$ cat src/rtl/dff_bank_pkg.sv
// Package for the flip-flop bank with sequenced clear/preset sweep.
// Contents:
//   op_e     - per-channel operation code (HOLD/LOAD/TOGGLE/SHIFT)
//   state_e  - sweep sequencer states (IDLE/SWEEP/DONE)
//   op_next  - next-value decode for one channel register, computed at
//              MAX_W bits; callers truncate to their own width
// Optional build macro honoured by the bundle: QBAR_OUT_EN (adds qb port).
package dff_bank_pkg;

    localparam int MAX_W = 64;

    typedef enum logic [1:0] {
        OP_HOLD   = 2'd0,
        OP_LOAD   = 2'd1,
        OP_TOGGLE = 2'd2,
        OP_SHIFT  = 2'd3
    } op_e;

    typedef enum logic [1:0] {
        ST_IDLE  = 2'd0,
        ST_SWEEP = 2'd1,
        ST_DONE  = 2'd2
    } state_e;

    // Next register value for an accepted op. SHIFT brings sin in at the LSB;
    // bits above the caller's width are discarded by the caller.
    function automatic logic [MAX_W-1:0] op_next(
        input op_e              op,
        input logic [MAX_W-1:0] cur,
        input logic [MAX_W-1:0] di,
        input logic             sin
    );
        logic [MAX_W-1:0] nxt;
        nxt = cur;
        case (op)
            OP_HOLD:   nxt = cur;
            OP_LOAD:   nxt = di;
            OP_TOGGLE: nxt = cur ^ di;
            OP_SHIFT:  nxt = {cur[MAX_W-2:0], sin};
            default:   nxt = cur;
        endcase
        return nxt;
    endfunction

endpackage

$ cat src/rtl/dff_bank_sweep_if.sv
// Bus interface for dff_bank_sweep.
// Signals: req/op/ch_sel/di/sin (op request), sweep_start/sweep_kind (sweep
// request), q/ack/err/busy/done (status), qb (only when QBAR_OUT_EN is defined).
// Modports: master (stimulus side), slave (the register bank).
interface dff_bank_sweep_if #(
    parameter int WIDTH    = 4,
    parameter int CHANNELS = 4
);
    localparam int SEL_W = $clog2(CHANNELS);

    logic                      req;
    logic [1:0]                op;
    logic [SEL_W-1:0]          ch_sel;
    logic [WIDTH-1:0]          di;
    logic                      sin;
    logic                      sweep_start;
    logic                      sweep_kind;
    logic [CHANNELS*WIDTH-1:0] q;
    logic                      ack;
    logic                      err;
    logic                      busy;
    logic                      done;
`ifdef QBAR_OUT_EN
    logic [CHANNELS*WIDTH-1:0] qb;
`endif

    modport master (
        output req, op, ch_sel, di, sin, sweep_start, sweep_kind,
        input  q, ack, err, busy, done
`ifdef QBAR_OUT_EN
        , input qb
`endif
    );

    modport slave (
        input  req, op, ch_sel, di, sin, sweep_start, sweep_kind,
        output q, ack, err, busy, done
`ifdef QBAR_OUT_EN
        , output qb
`endif
    );

endinterface

$ cat src/rtl/dff_bank_cell.sv
// One WIDTH-bit channel register of the bank.
// Ports: clk, clr_n (async active-low clear), we (op write enable), op, di,
//        sin (serial in for SHIFT), sweep_we/sweep_kind (sweep force to
//        zero or PRESET_VAL, takes priority over we), q (register value).
module dff_bank_cell
    import dff_bank_pkg::*;
#(
    parameter int               WIDTH      = 4,
    parameter logic [WIDTH-1:0] PRESET_VAL = {WIDTH{1'b1}}
) (
    input  logic             clk,
    input  logic             clr_n,
    input  logic             we,
    input  op_e              op,
    input  logic [WIDTH-1:0] di,
    input  logic             sin,
    input  logic             sweep_we,
    input  logic             sweep_kind,
    output logic [WIDTH-1:0] q
);

    logic [WIDTH-1:0] q_r;
    logic [WIDTH-1:0] next_s;

    // Next-value select: sweep force, then accepted op, else hold.
    always_comb begin
        next_s = q_r;
        if (sweep_we) begin
            if (sweep_kind) begin
                next_s = PRESET_VAL;
            end else begin
                next_s = {WIDTH{1'b0}};
            end
        end else if (we) begin
            next_s = WIDTH'(op_next(op, MAX_W'(q_r), MAX_W'(di), sin));
        end else begin
            next_s = q_r;
        end
    end

    // Channel storage with asynchronous clear.
    always_ff @(posedge clk or negedge clr_n) begin
        if (!clr_n) begin
            q_r <= {WIDTH{1'b0}};
        end else begin
            q_r <= next_s;
        end
    end

    assign q = q_r;

endmodule

$ cat src/rtl/dff_bank_sweep.sv
// Multi-channel flip-flop register bank with per-channel LOAD/TOGGLE/SHIFT
// ops and a sequenced clear/preset sweep that visits one channel per clock.
// Ports: clk, clr_n (async active-low reset), bus (dff_bank_sweep_if.slave):
//   req/op/ch_sel/di/sin  op request, accepted only in IDLE without sweep_start
//   sweep_start/kind      sweep request, accepted in IDLE (wins over req)
//   q                     channel k at q[k*WIDTH +: WIDTH]
//   ack/err               1-cycle pulses after an accepted op (err: bad ch_sel)
//   busy/done             sweep in progress / final sweep cycle
// Build macro QBAR_OUT_EN: when defined, bus.qb carries ~q.
module dff_bank_sweep
    import dff_bank_pkg::*;
#(
    parameter int               WIDTH      = 4,
    parameter int               CHANNELS   = 4,
    parameter logic [WIDTH-1:0] PRESET_VAL = {WIDTH{1'b1}}
) (
    input  logic              clk,
    input  logic              clr_n,
    dff_bank_sweep_if.slave   bus
);

    localparam int                SEL_W    = $clog2(CHANNELS);
    localparam int                QW       = CHANNELS * WIDTH;
    localparam logic [SEL_W:0]    CH_LIMIT = (SEL_W + 1)'(CHANNELS);
    localparam logic [SEL_W-1:0]  LAST_IDX = SEL_W'(CHANNELS - 1);

    state_e            state_r;
    state_e            state_next_s;
    logic [SEL_W-1:0]  idx_r;
    logic [SEL_W-1:0]  idx_next_s;
    logic              kind_r;
    logic              ack_r;
    logic              err_r;
    logic              sweep_go_s;
    logic              op_go_s;
    logic              sel_ok_s;
    logic [QW-1:0]     q_s;

    // Sweep request beats an op request issued in the same cycle.
    assign sweep_go_s = (state_r == ST_IDLE) && bus.sweep_start;
    assign op_go_s    = (state_r == ST_IDLE) && bus.req && !bus.sweep_start;
    assign sel_ok_s   = ({1'b0, bus.ch_sel} < CH_LIMIT);

    // Sequencer next state and sweep index.
    always_comb begin
        state_next_s = state_r;
        idx_next_s   = idx_r;
        case (state_r)
            ST_IDLE: begin
                idx_next_s = {SEL_W{1'b0}};
                if (bus.sweep_start) begin
                    state_next_s = ST_SWEEP;
                end else begin
                    state_next_s = ST_IDLE;
                end
            end
            ST_SWEEP: begin
                if (idx_r == LAST_IDX) begin
                    state_next_s = ST_DONE;
                    idx_next_s   = idx_r;
                end else begin
                    state_next_s = ST_SWEEP;
                    idx_next_s   = idx_r + SEL_W'(1);
                end
            end
            ST_DONE: begin
                state_next_s = ST_IDLE;
                idx_next_s   = {SEL_W{1'b0}};
            end
            default: begin
                state_next_s = ST_IDLE;
                idx_next_s   = {SEL_W{1'b0}};
            end
        endcase
    end

    // Sequencer state, index, captured sweep kind and op handshake pulses.
    always_ff @(posedge clk or negedge clr_n) begin
        if (!clr_n) begin
            state_r <= ST_IDLE;
            idx_r   <= {SEL_W{1'b0}};
            kind_r  <= 1'b0;
            ack_r   <= 1'b0;
            err_r   <= 1'b0;
        end else begin
            state_r <= state_next_s;
            idx_r   <= idx_next_s;
            // Kind is held for the whole sweep so the input may change freely.
            if (sweep_go_s) begin
                kind_r <= bus.sweep_kind;
            end else begin
                kind_r <= kind_r;
            end
            ack_r <= op_go_s;
            err_r <= op_go_s && !sel_ok_s;
        end
    end

    for (genvar k = 0; k < CHANNELS; k++) begin : g_ch
        logic we_s;
        logic sweep_we_s;

        assign we_s       = op_go_s && sel_ok_s && (bus.ch_sel == SEL_W'(k));
        assign sweep_we_s = (state_r == ST_SWEEP) && (idx_r == SEL_W'(k));

        dff_bank_cell #(
            .WIDTH      (WIDTH),
            .PRESET_VAL (PRESET_VAL)
        ) u_cell (
            .clk        (clk),
            .clr_n      (clr_n),
            .we         (we_s),
            .op         (op_e'(bus.op)),
            .di         (bus.di),
            .sin        (bus.sin),
            .sweep_we   (sweep_we_s),
            .sweep_kind (kind_r),
            .q          (q_s[k*WIDTH +: WIDTH])
        );
    end

    assign bus.q    = q_s;
    assign bus.ack  = ack_r;
    assign bus.err  = err_r;
    assign bus.busy = (state_r != ST_IDLE);
    assign bus.done = (state_r == ST_DONE);
`ifdef QBAR_OUT_EN
    assign bus.qb   = ~q_s;
`endif

endmodule

$ cat src/flat_wrapper.sv
// flat-port wrapper written by rule: the top's interface ports become plain ports
module dff_bank_sweep_flat import dff_bank_pkg::*;
#(
    parameter int               WIDTH      = 4,
    parameter int               CHANNELS   = 4,
    parameter logic [WIDTH-1:0] PRESET_VAL = {WIDTH{1'b1}}
)
  (clk, clr_n, bus_req, bus_op, bus_ch_sel, bus_di, bus_sin, bus_sweep_start, bus_sweep_kind, bus_q, bus_ack, bus_err, bus_busy, bus_done);
  dff_bank_sweep_if #(.WIDTH(WIDTH), .CHANNELS(CHANNELS)) bus_i ();
  input  logic clk;
  input  logic clr_n;
  input wire logic [$bits(bus_i.req)-1:0] bus_req;
  input wire logic [$bits(bus_i.op)-1:0] bus_op;
  input wire logic [$bits(bus_i.ch_sel)-1:0] bus_ch_sel;
  input wire logic [$bits(bus_i.di)-1:0] bus_di;
  input wire logic [$bits(bus_i.sin)-1:0] bus_sin;
  input wire logic [$bits(bus_i.sweep_start)-1:0] bus_sweep_start;
  input wire logic [$bits(bus_i.sweep_kind)-1:0] bus_sweep_kind;
  output wire logic [$bits(bus_i.q)-1:0] bus_q;
  output wire logic [$bits(bus_i.ack)-1:0] bus_ack;
  output wire logic [$bits(bus_i.err)-1:0] bus_err;
  output wire logic [$bits(bus_i.busy)-1:0] bus_busy;
  output wire logic [$bits(bus_i.done)-1:0] bus_done;
  assign bus_i.req = bus_req;
  assign bus_i.op = bus_op;
  assign bus_i.ch_sel = bus_ch_sel;
  assign bus_i.di = bus_di;
  assign bus_i.sin = bus_sin;
  assign bus_i.sweep_start = bus_sweep_start;
  assign bus_i.sweep_kind = bus_sweep_kind;
  assign bus_q = bus_i.q;
  assign bus_ack = bus_i.ack;
  assign bus_err = bus_i.err;
  assign bus_busy = bus_i.busy;
  assign bus_done = bus_i.done;
  dff_bank_sweep #(.WIDTH(WIDTH), .CHANNELS(CHANNELS), .PRESET_VAL(PRESET_VAL)) u_core (.clk(clk), .clr_n(clr_n), .bus(bus_i));
endmodule
$ cat config.mk
export PLATFORM = asap7
export DESIGN_NAME = dff_bank_sweep_flat
export DESIGN_NICKNAME = d
export VERILOG_FILES = /design/src/rtl/dff_bank_pkg.sv /design/src/rtl/dff_bank_sweep_if.sv /design/src/rtl/dff_bank_cell.sv /design/src/rtl/dff_bank_sweep.sv /design/src/flat_wrapper.sv
export SDC_FILE = /design/constraint.sdc
export NUM_CORES = 1
export LEC_CHECK = 0
export BUFFER_PORTS_ARGS = -buffer_cell BUFx4_ASAP7_75t_R
export CORE_AREA = 1.5 1.5 9.4 9.6
export CORNER = WC
export CTS_CLUSTER_SIZE = 12
export DETAILED_ROUTE_END_ITERATION = 8
export DIE_AREA = 0 0 10.9 11.1
export SYNTH_ARGS = -nofsm -noshare
export SYNTH_HDL_FRONTEND = slang
export SYNTH_SLANG_ARGS = --single-unit
$ cat constraint.sdc
# times in ps, capacitances in fF
create_clock -name clk -period 460 [get_ports clk]
set_input_delay 23 -clock clk [delete_from_list [all_inputs] [get_ports clk]]
set_output_delay 23 -clock clk [all_outputs]
set_load 1 [all_outputs]
# Yosys cells after proc, flatten, opt, wreduce, memory -nomap -nowiden
# Cells that the tools add are included.
[totals] regBits=22 word_cells=72
[classes] n_mux=18 addsub=1 reduce_logical=25 bitwise=4 n_eq_ne=16
[ops] op="4-bit case mux with 4 select lines" n=4
[ops] op="4-bit 2-to-1 mux" n=9
[ops] op="4-bit bitwise XOR" n=4
[ops] op="2-bit == test (second input constant)" n=7
[ops] op="1-bit logical AND" n=11
[ops] op="2-bit nonzero test" n=5
[ops] op="2-bit by 1-bit == test with 1-bit output (second input constant)" n=4
[ops] op="2-bit zero test" n=4
[ops] op="2-bit by 1-bit != test with 1-bit output (second input constant)" n=4
[ops] op="2-bit AND reduction" n=4
[ops] op="2-bit 2-to-1 mux" n=3
[ops] op="2-bit case mux with 2 select lines" n=1
[ops] op="2-bit by 1-bit adder with 2-bit output (second input constant)" n=1
[ops] op="2-bit != test (second input constant)" n=1
[ops] op="1-bit zero test" n=1
[ops] op="1-bit 2-to-1 mux" n=1

# Longest topological paths before layout
# Gate-level depths: netlist of the first run.
[logic_depth] depth_word=6 mapped_depth=7 mapped_depth_nobuf=5

# Cells and area by module
# A second synthesis of the first run with hierarchy kept.
[unflattened] hier_cells=224 hier_area_um2=27.746
[modules_own_cells] module="dff_bank_cell" area_per_inst_um2=5.701 cells_per_inst=46 instances=4
[modules_own_cells] module="dff_bank_sweep" area_per_inst_um2=4.943 cells_per_inst=40 instances=1

# Worst setup path before layout of the first run
# OpenSTA, ideal clock, no wires.
[synth_timing] path_kind="register -> register" startpoint="register u_core.state_r[1]" endpoint="register u_core.g_ch[2].u_cell.q_r[2]" arrival_ps=365.2 n_path_buf=1 required_ps=448.9 path_stages_with_launch=7 setup_time_ps=11.1 slack_ps=83.8 cell_sequence="DFFASRHQNx1 > AND2x4 > INVx4 > OR5x1 > BUFx3 > OR5x1 > AO31x2"
[synth_via] elab_chain_cells=6 elab_cells_between_ends=10
[synth_lines] element="from (decl)" line="dff_bank_sweep.sv:27" source="state_e state_r;"
[synth_lines] element="from (signal assigned)" line="dff_bank_sweep.sv:86" source="state_r <= state_next_s;"
[synth_lines] element="2-bit zero test" line="dff_bank_sweep.sv:41" source="assign op_go_s = (state_r == ST_IDLE) && bus.req && !bus.sweep_start;"
[synth_lines] element="1-bit logical AND (2 in a row)" line="dff_bank_sweep.sv:41"
[synth_lines] element="1-bit logical AND" line="dff_bank_sweep.sv:103" source="assign we_s = op_go_s && sel_ok_s && (bus.ch_sel == SEL_W'(k));"
[synth_lines] element="2-bit nonzero test (no line)"
[synth_lines] element="2-bit AND reduction (no line)"
[synth_lines] element="to (signal assigned)" line="dff_bank_cell.sv:44" source="q_r <= {WIDTH{1'b0}};"
[synth_lines] element="to (signal assigned)" line="dff_bank_cell.sv:46" source="q_r <= next_s;"
[synth_lines] element="to (decl)" line="dff_bank_cell.sv:22" source="logic [WIDTH-1:0] q_r;"
# Several ways; a longest one is shown, not always the timed one.
# A chain may end at the register's enable or synchronous reset.

# Worst setup path in the final report of the first run
[layout_timing] startpoint="register u_core.state_r[1]" endpoint="register u_core.g_ch[2].u_cell.q_r[1]"
# The elaborated chain is that of the path after synthesis.

==> metrics, run 1 <==
first-pass GRT wire length 825 um; Power per Cell Area 9000 nW/um2; Reg2Reg Depth 5; Worst Path Arrival 457 ps; hold path start bus_ch_sel[0]; Buf/Inv on CP 1; unrepaired setup endpoints after global routing false; Post-DRT Antenna Nets 0; Comb power frac 58.6%; die height 11.1 um; number of port buffers 32; Reg power frac 34.2%; crit path cell chain AND2x4, INVx4, OR5x1, NOR2x1, AO221x1; Area after DPL 28.7 um2; CP required 506 ps; GRT Util Overall 5.33%; r2r startpoint u_core.state_r[1]$_DFF_PN0_; Initial Utilization 38.5%; Cells after Synth 171; io pins 34; Worst Hold Class input port to flip-flop; sequential area share after synthesis 35.1%; Crit path depth 5; Core Region 61.7 um2; Net Switching 0.0000928 W; Yosys cell types 31; largest net degree at the start of global routing 23; initial drt markers 105; H-tree lvl count 1; Num CTS Buffers 3; reg-to-reg endpoint u_core.g_ch[2].u_cell.q[1]$_DFFE_PN0P_; max-slew violations 0; Switching Share 35.2%; Placed Instances 271; hold slack 2.48 ps; commonest cells in the netlist INVx1 (29), DFFASRHQNx1 (22), AO221x1 (21); critical path's slowest cell DFFASRHQNx1; Sum Neg Setup Slack 0 ps; ant diodes 0; Clk pwr share 7.1%; yosys warns 1; Int Pwr 0.000171 W; Clock Path Buffers 2; vias per cell 6.61; die area 121 um2; CP startpoint kind flip-flop; Yosys reg bits 22; Final Routed Wirelength 537 um; Max Clock Freq 2440 MHz; Slew HR 52.3%; CP endpoint kind flip-flop; Synth top area share 35.1%; final setup violation count 0; synthesized area per cell 0.139 um2; vias 1844; insertion delay to the later sink of the worst-skew pair 72 ps; Worst Hold End u_core.g_ch[0].u_cell.q[0]$_DFFE_PN0P_; max incr delay on CP 126 ps; Register Area 8.34 um2; clock sink count 22; Syn Std Cell Area 23.8 um2; Final Net Count 237; Max Clock Skew 7.91 ps; Detailed Routing Iterations Pass 1 4; area delta synth->final 23.4%; top cells by area, synth DFFASRHQNx1 (35%), AO221x1 (13%), XNOR2x2 (8.8%); fin crit share 89.2%; post-synth top area cell DFFASRHQNx1; vias in the first global route 1629; total grt overflow 0; Die Wd 10.9 um; fill count 340; share of cells above drive strength 1 40.7%; multi-input logic area 13.0 um2; CP Max Fanout 7; Clk pin slew, worst setup/hold paths 60 ps; Pleak 273 nW; kind of cell adding the most delay to the critical path simple AND/OR/NAND/NOR gates; Main synth FF type DFFASRHQNx1; GPL Wtd Cong 0.523; Hold Path Depth 3; fin cells 279; MaxCap Viol Count 0; cts repair resizes 0; Finished Cell Area 29.3 um2; minimum clock period 410 ps; async set-reset flop share out of synthesis 100%; drt wl/cell 1.92 um; run status completed; # DRC 0; root buffer cell BUFx2; worst slew pin tran 153 ps; critical path class flip-flop to flip-flop; CTS tree built; top-count cell post-synth INVx1; Fin. Hold Viols 0; Tot Pwr 0.000264 W; VDD IR max 1620 uV; HPWL Detailed 408 um; std cell rows 29; reg-to-reg slack, setup 50 ps
-- per-layer routing --
metal | routed length, um | GRT usage (%) | vias up
M1 | - | - | 684
M7 | 0 | 0 | -
M3 | 246 | 9.93 | 106
M2 | 230 | 12.8 | 1039
M5 | 11 | 1.44 | 0
M4 | 48 | 1.70 | 15
M6 | 0 | 0 | 0
-- worst min-delay path: cells and delay by family --
kind / cells / cell delay (ps)
buffers and inverters: 1 / 39
AND/OR/NAND/NOR: 1 / 30
AO/OA/AOI/OAI: 1 / 14
-- power by group through the flow --
stage                     logic, W  registers (W)  clock network (W)
after CTS                 0.000155      0.0000902          0.0000191
final                     0.000155      0.0000902          0.0000189
after global routing      0.000162      0.0000918          0.0000201
after detailed placement  0.000154      0.0000914                  0
after floorplan           0.000123      0.0000854                  0
after global placement    0.000155      0.0000913                  0
-- through the flow --
| stage | worst slack [ps] | util (%) |
|---|---|---|
| after global routing | 45.9 | 47.5 |
| after detailed placement | 60.4 | 46.5 |
| after CTS | 53.3 | 47.5 |
| final | 49.7 | 47.5 |
| after floorplan | 83.8 | - |
| after global placement | 67.7 | 46.5 |
-- worst max-delay path by stage --
stage / start / endpoint
2_1_floorplan: u_core.state_r[1]$_DFF_PN0_ / u_core.g_ch[2].u_cell.q[2]$_DFFE_PN0P_
5_1_grt: u_core.state_r[1]$_DFF_PN0_ / u_core.g_ch[3].u_cell.q[3]$_DFFE_PN0P_
3_3_place_gp: u_core.state_r[1]$_DFF_PN0_ / u_core.g_ch[2].u_cell.q[1]$_DFFE_PN0P_
4_1_cts: u_core.state_r[1]$_DFF_PN0_ / u_core.g_ch[2].u_cell.q[1]$_DFFE_PN0P_
3_5_place_dp: u_core.state_r[1]$_DFF_PN0_ / u_core.g_ch[2].u_cell.q[1]$_DFFE_PN0P_
6_report: u_core.state_r[1]$_DFF_PN0_ / u_core.g_ch[2].u_cell.q[1]$_DFFE_PN0P_
-- sequential cells by signal (all words and copies together), names as in the netlist --
| register | count |
|---|---|
| u_core.g_ch.u_cell.q | 16 |
| u_core.kind_r | 1 |
| u_core.idx_r | 2 |
| u_core.state_r | 2 |
| u_core.bus.ack | 1 |
-- repair_timing --
action                     in CTS  in global routing
hold buffers                    5                  0
hold endpoints to repair       24                  0
setup endpoints to repair       0                  0
setup buffers                   0                  0
-- layout make-up --
class / count / area share (%)
Clock buffer: 3 / 0.746
Inverter: 30 / 4.63
Multi-Input combinational cell: 105 / 44.3
Sequential cell: 22 / 28.5
Tap cell: 58 / 5.77
Tie cell: 23 / 3.43
Timing Repair Buffer: 38 / 12.6
-- kinds of logic (layout without fill, tap and decap cells) --
group,count (synthesis),count (layout),share of synthesized area (%)
compound gates,44,44,25.0
flops,22,22,35.1
xor+xnor,17,17,11.5
other cells,2,23,0.368
buf+inv,42,71,9.82
simple gates,44,44,18.2
-- layout by cell type, fill, tap and decap left out --
master       synthesis  layout
DFFASRHQNx1         22      22
NAND2x1              4       4
INVx4                1       1
XOR2x2               4       4
OR2x2                1       1
BUFx4                0      32
XNOR2x2             13      13
OR5x2                2       2
OR4x1                1       1
OR4x2                4       4
AND3x1               7       7
OR3x1                2       2
TIEHIx1              1      22
AND5x1               2       2
OAI21x1              1       1
AND2x2               5       5
OA21x2               4       4
NOR2x1              12      12
AO211x2              2       2
AND2x4               1       1
AO31x2               1       1
AO21x1               3       3
TIELOx1              1       1
AO221x1             21      21
INVx1               29      29
OR5x1                2       2
BUFx2                9       9
NOR3x1               1       1
AOI21x1              1       1
OA211x2             11      11
Note: power is estimated with default switching activity, not from simulation.
==> inputs of run 2 (changes only) <==
Clock period 460 ps to 360 ps, I/O delays scaled along.
==> metrics, run 2 (synthesis gave the netlist of run 1 again) <==
GPL Wtd Cong 0.522 (-0.34%); Die Wd 10.9 um (unchanged); Max Clock Freq 2790 MHz (+15%); commonest cells after routing, fill and taps aside BUFx4 (32), INVx1 (29), DFFASRHQNx1 (22), TIEHIx1 (22), AO221x1 (21); die height 11.1 um (unchanged); Core Region 61.7 um2 (unchanged); Reg2Reg Depth 5 (unchanged); total grt overflow 0 (unchanged); Tot Pwr 0.000352 W (+33%); io pins 34 (unchanged); clock sink count 22 (unchanged); share of cells above drive strength 1 43.9% (+3.2 points); Final Routed Wirelength 539 um (+0.37%); max-slew violations 0 (unchanged); Clock Path Buffers 2 (unchanged); Initial Utilization 38.5% (unchanged); CP endpoint kind flip-flop; minimum clock period 358 ps (-52.5 ps); Worst Path Arrival 435 ps (-22 ps); Worst Hold End u_core.kind_r$_DFFE_PN0P_; CP most frequent cell OR5x1; critical path's slowest cell DFFASRHQNx1; area delta synth->final 27.1%; Hold Path Depth 3 (unchanged); hold path start bus_sweep_kind; number of port buffers 32 (unchanged); worst slew pin tran 153 ps (+0.922 ps); CP startpoint kind flip-flop; HPWL Detailed 414 um (+1.5%); Clk pin slew, worst setup/hold paths 57 ps (-3 ps); Final Net Count 245 (+3.4%); Post-DRT Antenna Nets 0 (unchanged); most common cell after layout, fill and taps aside BUFx4; vias per cell 6.41 (-3.0%); reg-to-reg slack, setup 2 ps (-47 ps); Pleak 286 nW (+5.0%); CP required 437 ps (-70 ps); Final Util 48.9% (+1.4 points); first-pass GRT wire length 845 um (+2.4%); Max Clock Skew 5.05 ps (-2.87 ps); Largest register FFs 16 (unchanged); vias 1847 (+0.16%); # DRC 0 (unchanged); fin crit share 99.4% (+10 points); vias in the first global route 1670 (+2.5%); Slew HR 52.0% (-0.29 points); insertion delay to the later sink of the worst-skew pair 71 ps (-2 ps); Num CTS Buffers 3 (unchanged); root buffer cell BUFx2; reg-to-reg endpoint u_core.g_ch[2].u_cell.q[2]$_DFFE_PN0P_; max incr delay on CP 101 ps (-24 ps); CP Max Fanout 6 (-1); Worst Hold Class input port to flip-flop; Crit. Startpoint u_core.state_r[1]$_DFF_PN0_; Detailed Routing Iterations Pass 1 4 (unchanged); crit path cell chain AND2x4, INVx4, OR5x1, OR5x1, AO31x2; CTS tree built; run status completed; initial drt markers 77 (-27%); Fin. Hold Viols 0 (unchanged); std cell rows 29 (unchanged); r2r startpoint u_core.state_r[1]$_DFF_PN0_; die area 121 um2 (unchanged); VDD IR max 2100 uV (+30%); MaxCap Viol Count 0 (unchanged); largest net degree at the start of global routing 23 (unchanged); drt wl/cell 1.87 um (-2.8%); unrepaired setup endpoints after global routing true; critical path class flip-flop to flip-flop; Power per Cell Area 11700 nW/um2 (+29%); H-tree lvl count 1 (unchanged); final setup violation count 0 (unchanged); fill count 346 (+1.8%); GRT Util Overall 5.45% (+0.12 points); ant diodes 0 (unchanged)
-- run 2: worst max-delay path, delay by kind of cell (launching register included) --
family	cells	cell delay (ps)
AO/OA/AOI/OAI	1	32
flip-flops	1	101
AND/OR/NAND/NOR	3	218
buffers and inverters	1	11
-- run 2: power by group --
| part | internal [W] | total (W) | switching (W) |
|---|---|---|---|
| sequential | 0.0000900 | 0.000114 | 0.0000241 |
| clock | 0.0000140 | 0.0000317 | 0.0000177 |
| combinational | 0.000126 | 0.000206 | 0.0000795 |
-- run 2: layer usage --
metal	vias to the layer above	global-route usage, %	share of wire [%]	wire (um)
M1	701	-	-	-
M4	20	1.96	9.5	51
M5	0	1.37	2.4	13
M2	1010	12.5	40	215
M7	-	0	0	0
M6	0	0	0	0
M3	116	10.6	48	258
-- run 2: final cells by class --
class                   instances  area (um2)  share of cell area, %
multi-input cells             105        13.1                   43.4
flip-flops and latches         22        8.34                   27.6
repair buffers                 46        4.29                   14.2
well taps                      58        1.69                   5.60
inverters                      30        1.36                   4.49
tie cells                      23        1.01                   3.33
clock buffers                   4       0.394                   1.30
-- run 2: what timing repair did --
action	in CTS	in global routing
hold endpoints to repair	26	1
endpoints found under the setup margin	5	11
hold buffers	7	1
pin swaps	5	2
gates cloned	0	0
resized for setup	1	1
setup buffers	1	1
-- run 2: worst max path at each step --
stage                     slack, ps  depth (start not counted)                                      to
after floorplan                 -15                          7  u_core.g_ch[2].u_cell.q[2]$_DFFE_PN0P_
after global placement            4                          5  u_core.g_ch[2].u_cell.q[1]$_DFFE_PN0P_
after detailed placement         -5                          5  u_core.g_ch[2].u_cell.q[1]$_DFFE_PN0P_
after CTS                        -2                          5  u_core.g_ch[2].u_cell.q[2]$_DFFE_PN0P_
after global routing            -10                          5  u_core.g_ch[2].u_cell.q[2]$_DFFE_PN0P_
final                             2                          5  u_core.g_ch[2].u_cell.q[2]$_DFFE_PN0P_
-- run 2: metrics by stage --
stage | std cells | hold slack, ps | instance area [um2] | setup slack [ps] | TNS, ps
finish | 288 | 4.88 | 30.2 | 2.18 | 0
CTS | 286 | 0.476 | 30.0 | -1.76 | -1.76
detailed placement | 274 | 40.9 | 28.9 | -4.88 | -7.20
global route | 288 | 1.17 | 30.2 | -10.0 | -73.4
global placement | 274 | 40.7 | 28.9 | 4.12 | 0
floorplan | 192 | -10.2 | 24.7 | -15.0 | -38.5
==> inputs of run 3 (changes only) <==
Settings changed: ABC_AREA set to 1, CORE_AREA 1.5 1.5 9.4 9.6 to 1.5 1.5 10 10.2, DIE_AREA 0 0 10.9 11.1 to 0 0 11.5 11.7.
==> metrics, run 3 <==
Net Switching 0.000162 W (+34%); Finished Cell Area 35.0 um2 (+16%); VDD IR max 2180 uV (+4.0%); main combinational cell family by area after synthesis simple AND/OR/NAND/NOR gates; Worst Path Arrival 406 ps (-28 ps); Post-DRT Antenna Nets 0 (unchanged); synthesized area per cell 0.122 um2 (-12%); max-slew violations 0 (unchanged); hold path start bus_ch_sel[0]; Cells after Synth 230 (+35%); GRT Util Overall 5.52% (+0.069 points); Clock Path Buffers 2 (unchanged); fin crit share 99.5% (+0.10 points); Largest register FFs 16 (unchanged); Int Pwr 0.000212 W (-7.8%); Max Clock Skew 7.17 ps (+2.13 ps); Clk pwr share 8.7% (-0.3 points); Syn Std Cell Area 28.0 um2 (+18%); Yosys reg bits 22 (unchanged); CP most frequent cell NAND2x2; HPWL Detailed 483 um (+17%); minimum clock period 358 ps (+0.370 ps); Max Clock Freq 2790 MHz (-0.10%); Core Region 71.0 um2 (+15%); final setup violation count 0 (unchanged); post-synth top area cell DFFASRHQNx1; top cells by area, synth DFFASRHQNx1 (30%), NAND2x1 (11%), NOR2x1 (8.8%); sequential area share after synthesis 29.8% (-5.3 points); Reg power frac 29.2% (-3.3 points); kind of cell adding the most delay to the critical path simple AND/OR/NAND/NOR gates; Final Net Count 310 (+27%); Yosys cell types 24 (-23%); root buffer cell BUFx2; GR Layer Usage M2 12.8% (+0.30 points); Main synth FF type DFFASRHQNx1; Switching Share 43.3% (+8.9 points); Area after DPL 34.0 um2 (+18%); die height 11.7 um (+5.4%); r2r startpoint u_core.state_r[0]$_DFF_PN0_; vias per cell 5.81 (-9.4%); Synth top area share 29.8% (-5.3 points); yosys warns 1 (unchanged); adder-cell share of the synthesized area 0% (unchanged); Die Wd 11.5 um (+5.5%); GPL Wtd Cong 0.526 (+0.84%); first-pass GRT wire length 959 um (+13%); total grt overflow 0 (unchanged); Tot Pwr 0.000375 W (+6.6%); commonest cells in the netlist NAND2x1 (36), INVx1 (32), NOR2x1 (28); CP endpoint kind flip-flop; number of port buffers 32 (unchanged); DR WL M4 44 um (-14%); top-count cell post-synth NAND2x1; Fin. Hold Viols 0 (unchanged); CP startpoint kind flip-flop; Power per Cell Area 10700 nW/um2 (-8.0%); Slew HR 51.6% (-0.44 points); H-tree lvl count 1 (unchanged); Num CTS Buffers 3 (unchanged); insertion delay to the later sink of the worst-skew pair 74 ps (+3 ps); vias 2075 (+12%); Final Routed Wirelength 586 um (+8.7%); Comb power frac 62.1% (+3.6 points); Worst Hold Class input port to flip-flop; xor/xnor cell area share of the yosys netlist 4.01% (-7.5 points); # DRC 0 (unchanged); Clk pin slew, worst setup/hold paths 64 ps (+6 ps); Compound-Gate Fraction of Synth Area 19.5% (-5.6 points); share of cells above drive strength 1 31.2% (-13 points); vias in the first global route 1914 (+15%); MaxCap Viol Count 0 (unchanged); run status completed; crit path cell chain NAND2x2, NOR2x2, AND2x4, AOI21x1, NAND2x1, NAND2x2; area delta synth->final 25.0%; async set-reset flop share out of synthesis 100% (unchanged); commonest cells after routing, fill and taps aside NAND2x1 (34), INVx1 (32), BUFx4 (31), NOR2x1 (28); io pins 34 (unchanged); clock sink count 22 (unchanged); Detailed Routing Iterations Pass 1 2 (-2); std cell rows 31 (+6.9%); max incr delay on CP 138 ps (+36 ps); largest net degree at the start of global routing 23 (unchanged); DRT M2 WL 237 um (+10%); critical path class flip-flop to flip-flop; most common cell after layout, fill and taps aside NAND2x1; unrepaired setup endpoints after global routing true; global route hottest layer M2; Initial Utilization 39.4% (+0.95 points); grt M3 use 11.1% (+0.52 points); Buf/Inv on CP 0 (-1); M3 wire length 287 um (+11%); ant diodes 0 (unchanged); drt wl/cell 1.64 um (-12%); critical path's slowest cell DFFASRHQNx1; initial drt markers 14 (-82%); grt M4 use 1.58% (-0.38 points); CTS tree built; simple-gate area share of the yosys netlist 38.0% (+20 points); worst slew pin tran 155 ps (+1.40 ps); CP Max Fanout 4 (-2); CP required 408 ps (-29 ps); Crit. Startpoint u_core.state_r[0]$_DFF_PN0_; Pleak 345 nW (+20%); die area 135 um2 (+11%)
==> run 3: cell types whose count changed in the layout (fill, tap and decap cells not counted), sizes merged, moves of 17 or more <==
cell,before,now
NOR2,12,30
AOI21,1,20
NAND2,4,41
OAI21,1,18
AO221,21,0
==> run 3: path summary, 6_finish.rpt <==
kind	end	slack [ps]	cells past startpoint
min reg2reg	u_core.g_ch[2].u_cell.q[0]$_DFFE_PN0P_	117	3
min in group asynchronous	u_core.g_ch[1].u_cell.q[3]$_DFFE_PN0P_	13	3
max reg2reg	u_core.g_ch[3].u_cell.q[0]$_DFFE_PN0P_	2	6
min	u_core.g_ch[1].u_cell.q[0]$_DFFE_PN0P_	7	4
max in group asynchronous	u_core.idx_r[0]$_DFFE_PN0P_	307	3
max	u_core.g_ch[3].u_cell.q[0]$_DFFE_PN0P_	2	6
==> run 3: cell families after synthesis <==
| group | count (synthesis) |
|---|---|
| compound gates | 49 |
| xor+xnor | 7 |
| simple gates | 108 |
| other cells | 2 |
| flops | 22 |
| buf+inv | 42 |
==> run 3: what timing repair did <==
action / 4_1_cts / 5_1_grt
gates resized for setup: 3 / 4
pin swaps: 7 / 6
hold buffers: 5 / 0
setup buffers: 0 / 0
setup endpoints to repair: 10 / 17
hold endpoints to repair: 24 / 0
==> run 3: cell type report <==
class	instances	area, um2
Timing Repair Buffer	49	4.56
Multi-Input combinational cell	164	17.4
Tap cell	62	1.81
Clock buffer	4	0.394
Inverter	33	1.46
Fill cell	410	36.0
Tie cell	23	1.01
Sequential cell	22	8.34
==> run 3: per-layer routing <==
layer / vias to the layer above / share of wire (%)
M4: 20 / 7.5
M1: 826 / -
M2: 1142 / 40
M6: 0 / 0
M5: 0 / 2.7
M7: - / 0
M3: 87 / 49
==> run 3: tightest hold or removal path: cells and delay by family <==
family	cells	cell delay [ps]
AO/OA/AOI/OAI	2	50
buffers and inverters	1	34
AND/OR/NAND/NOR	1	12
==> run 3: power by group through the flow <==
stage	clock network (W)	registers, W	logic, W
after global routing	0.0000348	0.000111	0.000248
after global placement	0	0.000111	0.000232
after detailed placement	0	0.000111	0.000233
after CTS	0.0000333	0.000109	0.000235
final	0.0000327	0.000109	0.000233
after floorplan	0	0.000111	0.000168
==> run 3: stage by stage <==
stage	worst slack [ps]	setup TNS, ps	cells	hold WS [ps]	util (%)
floorplan	-0.902	-3.10	251	-10.2	-
global placement	0.417	0	348	41.6	48.0
detailed placement	-4.24	-8.17	348	41.5	48.0
CTS	0.0242	0	357	3.82	49.1
global route	-11.9	-118	357	6.80	49.3
finish	1.81	0	357	6.59	49.3
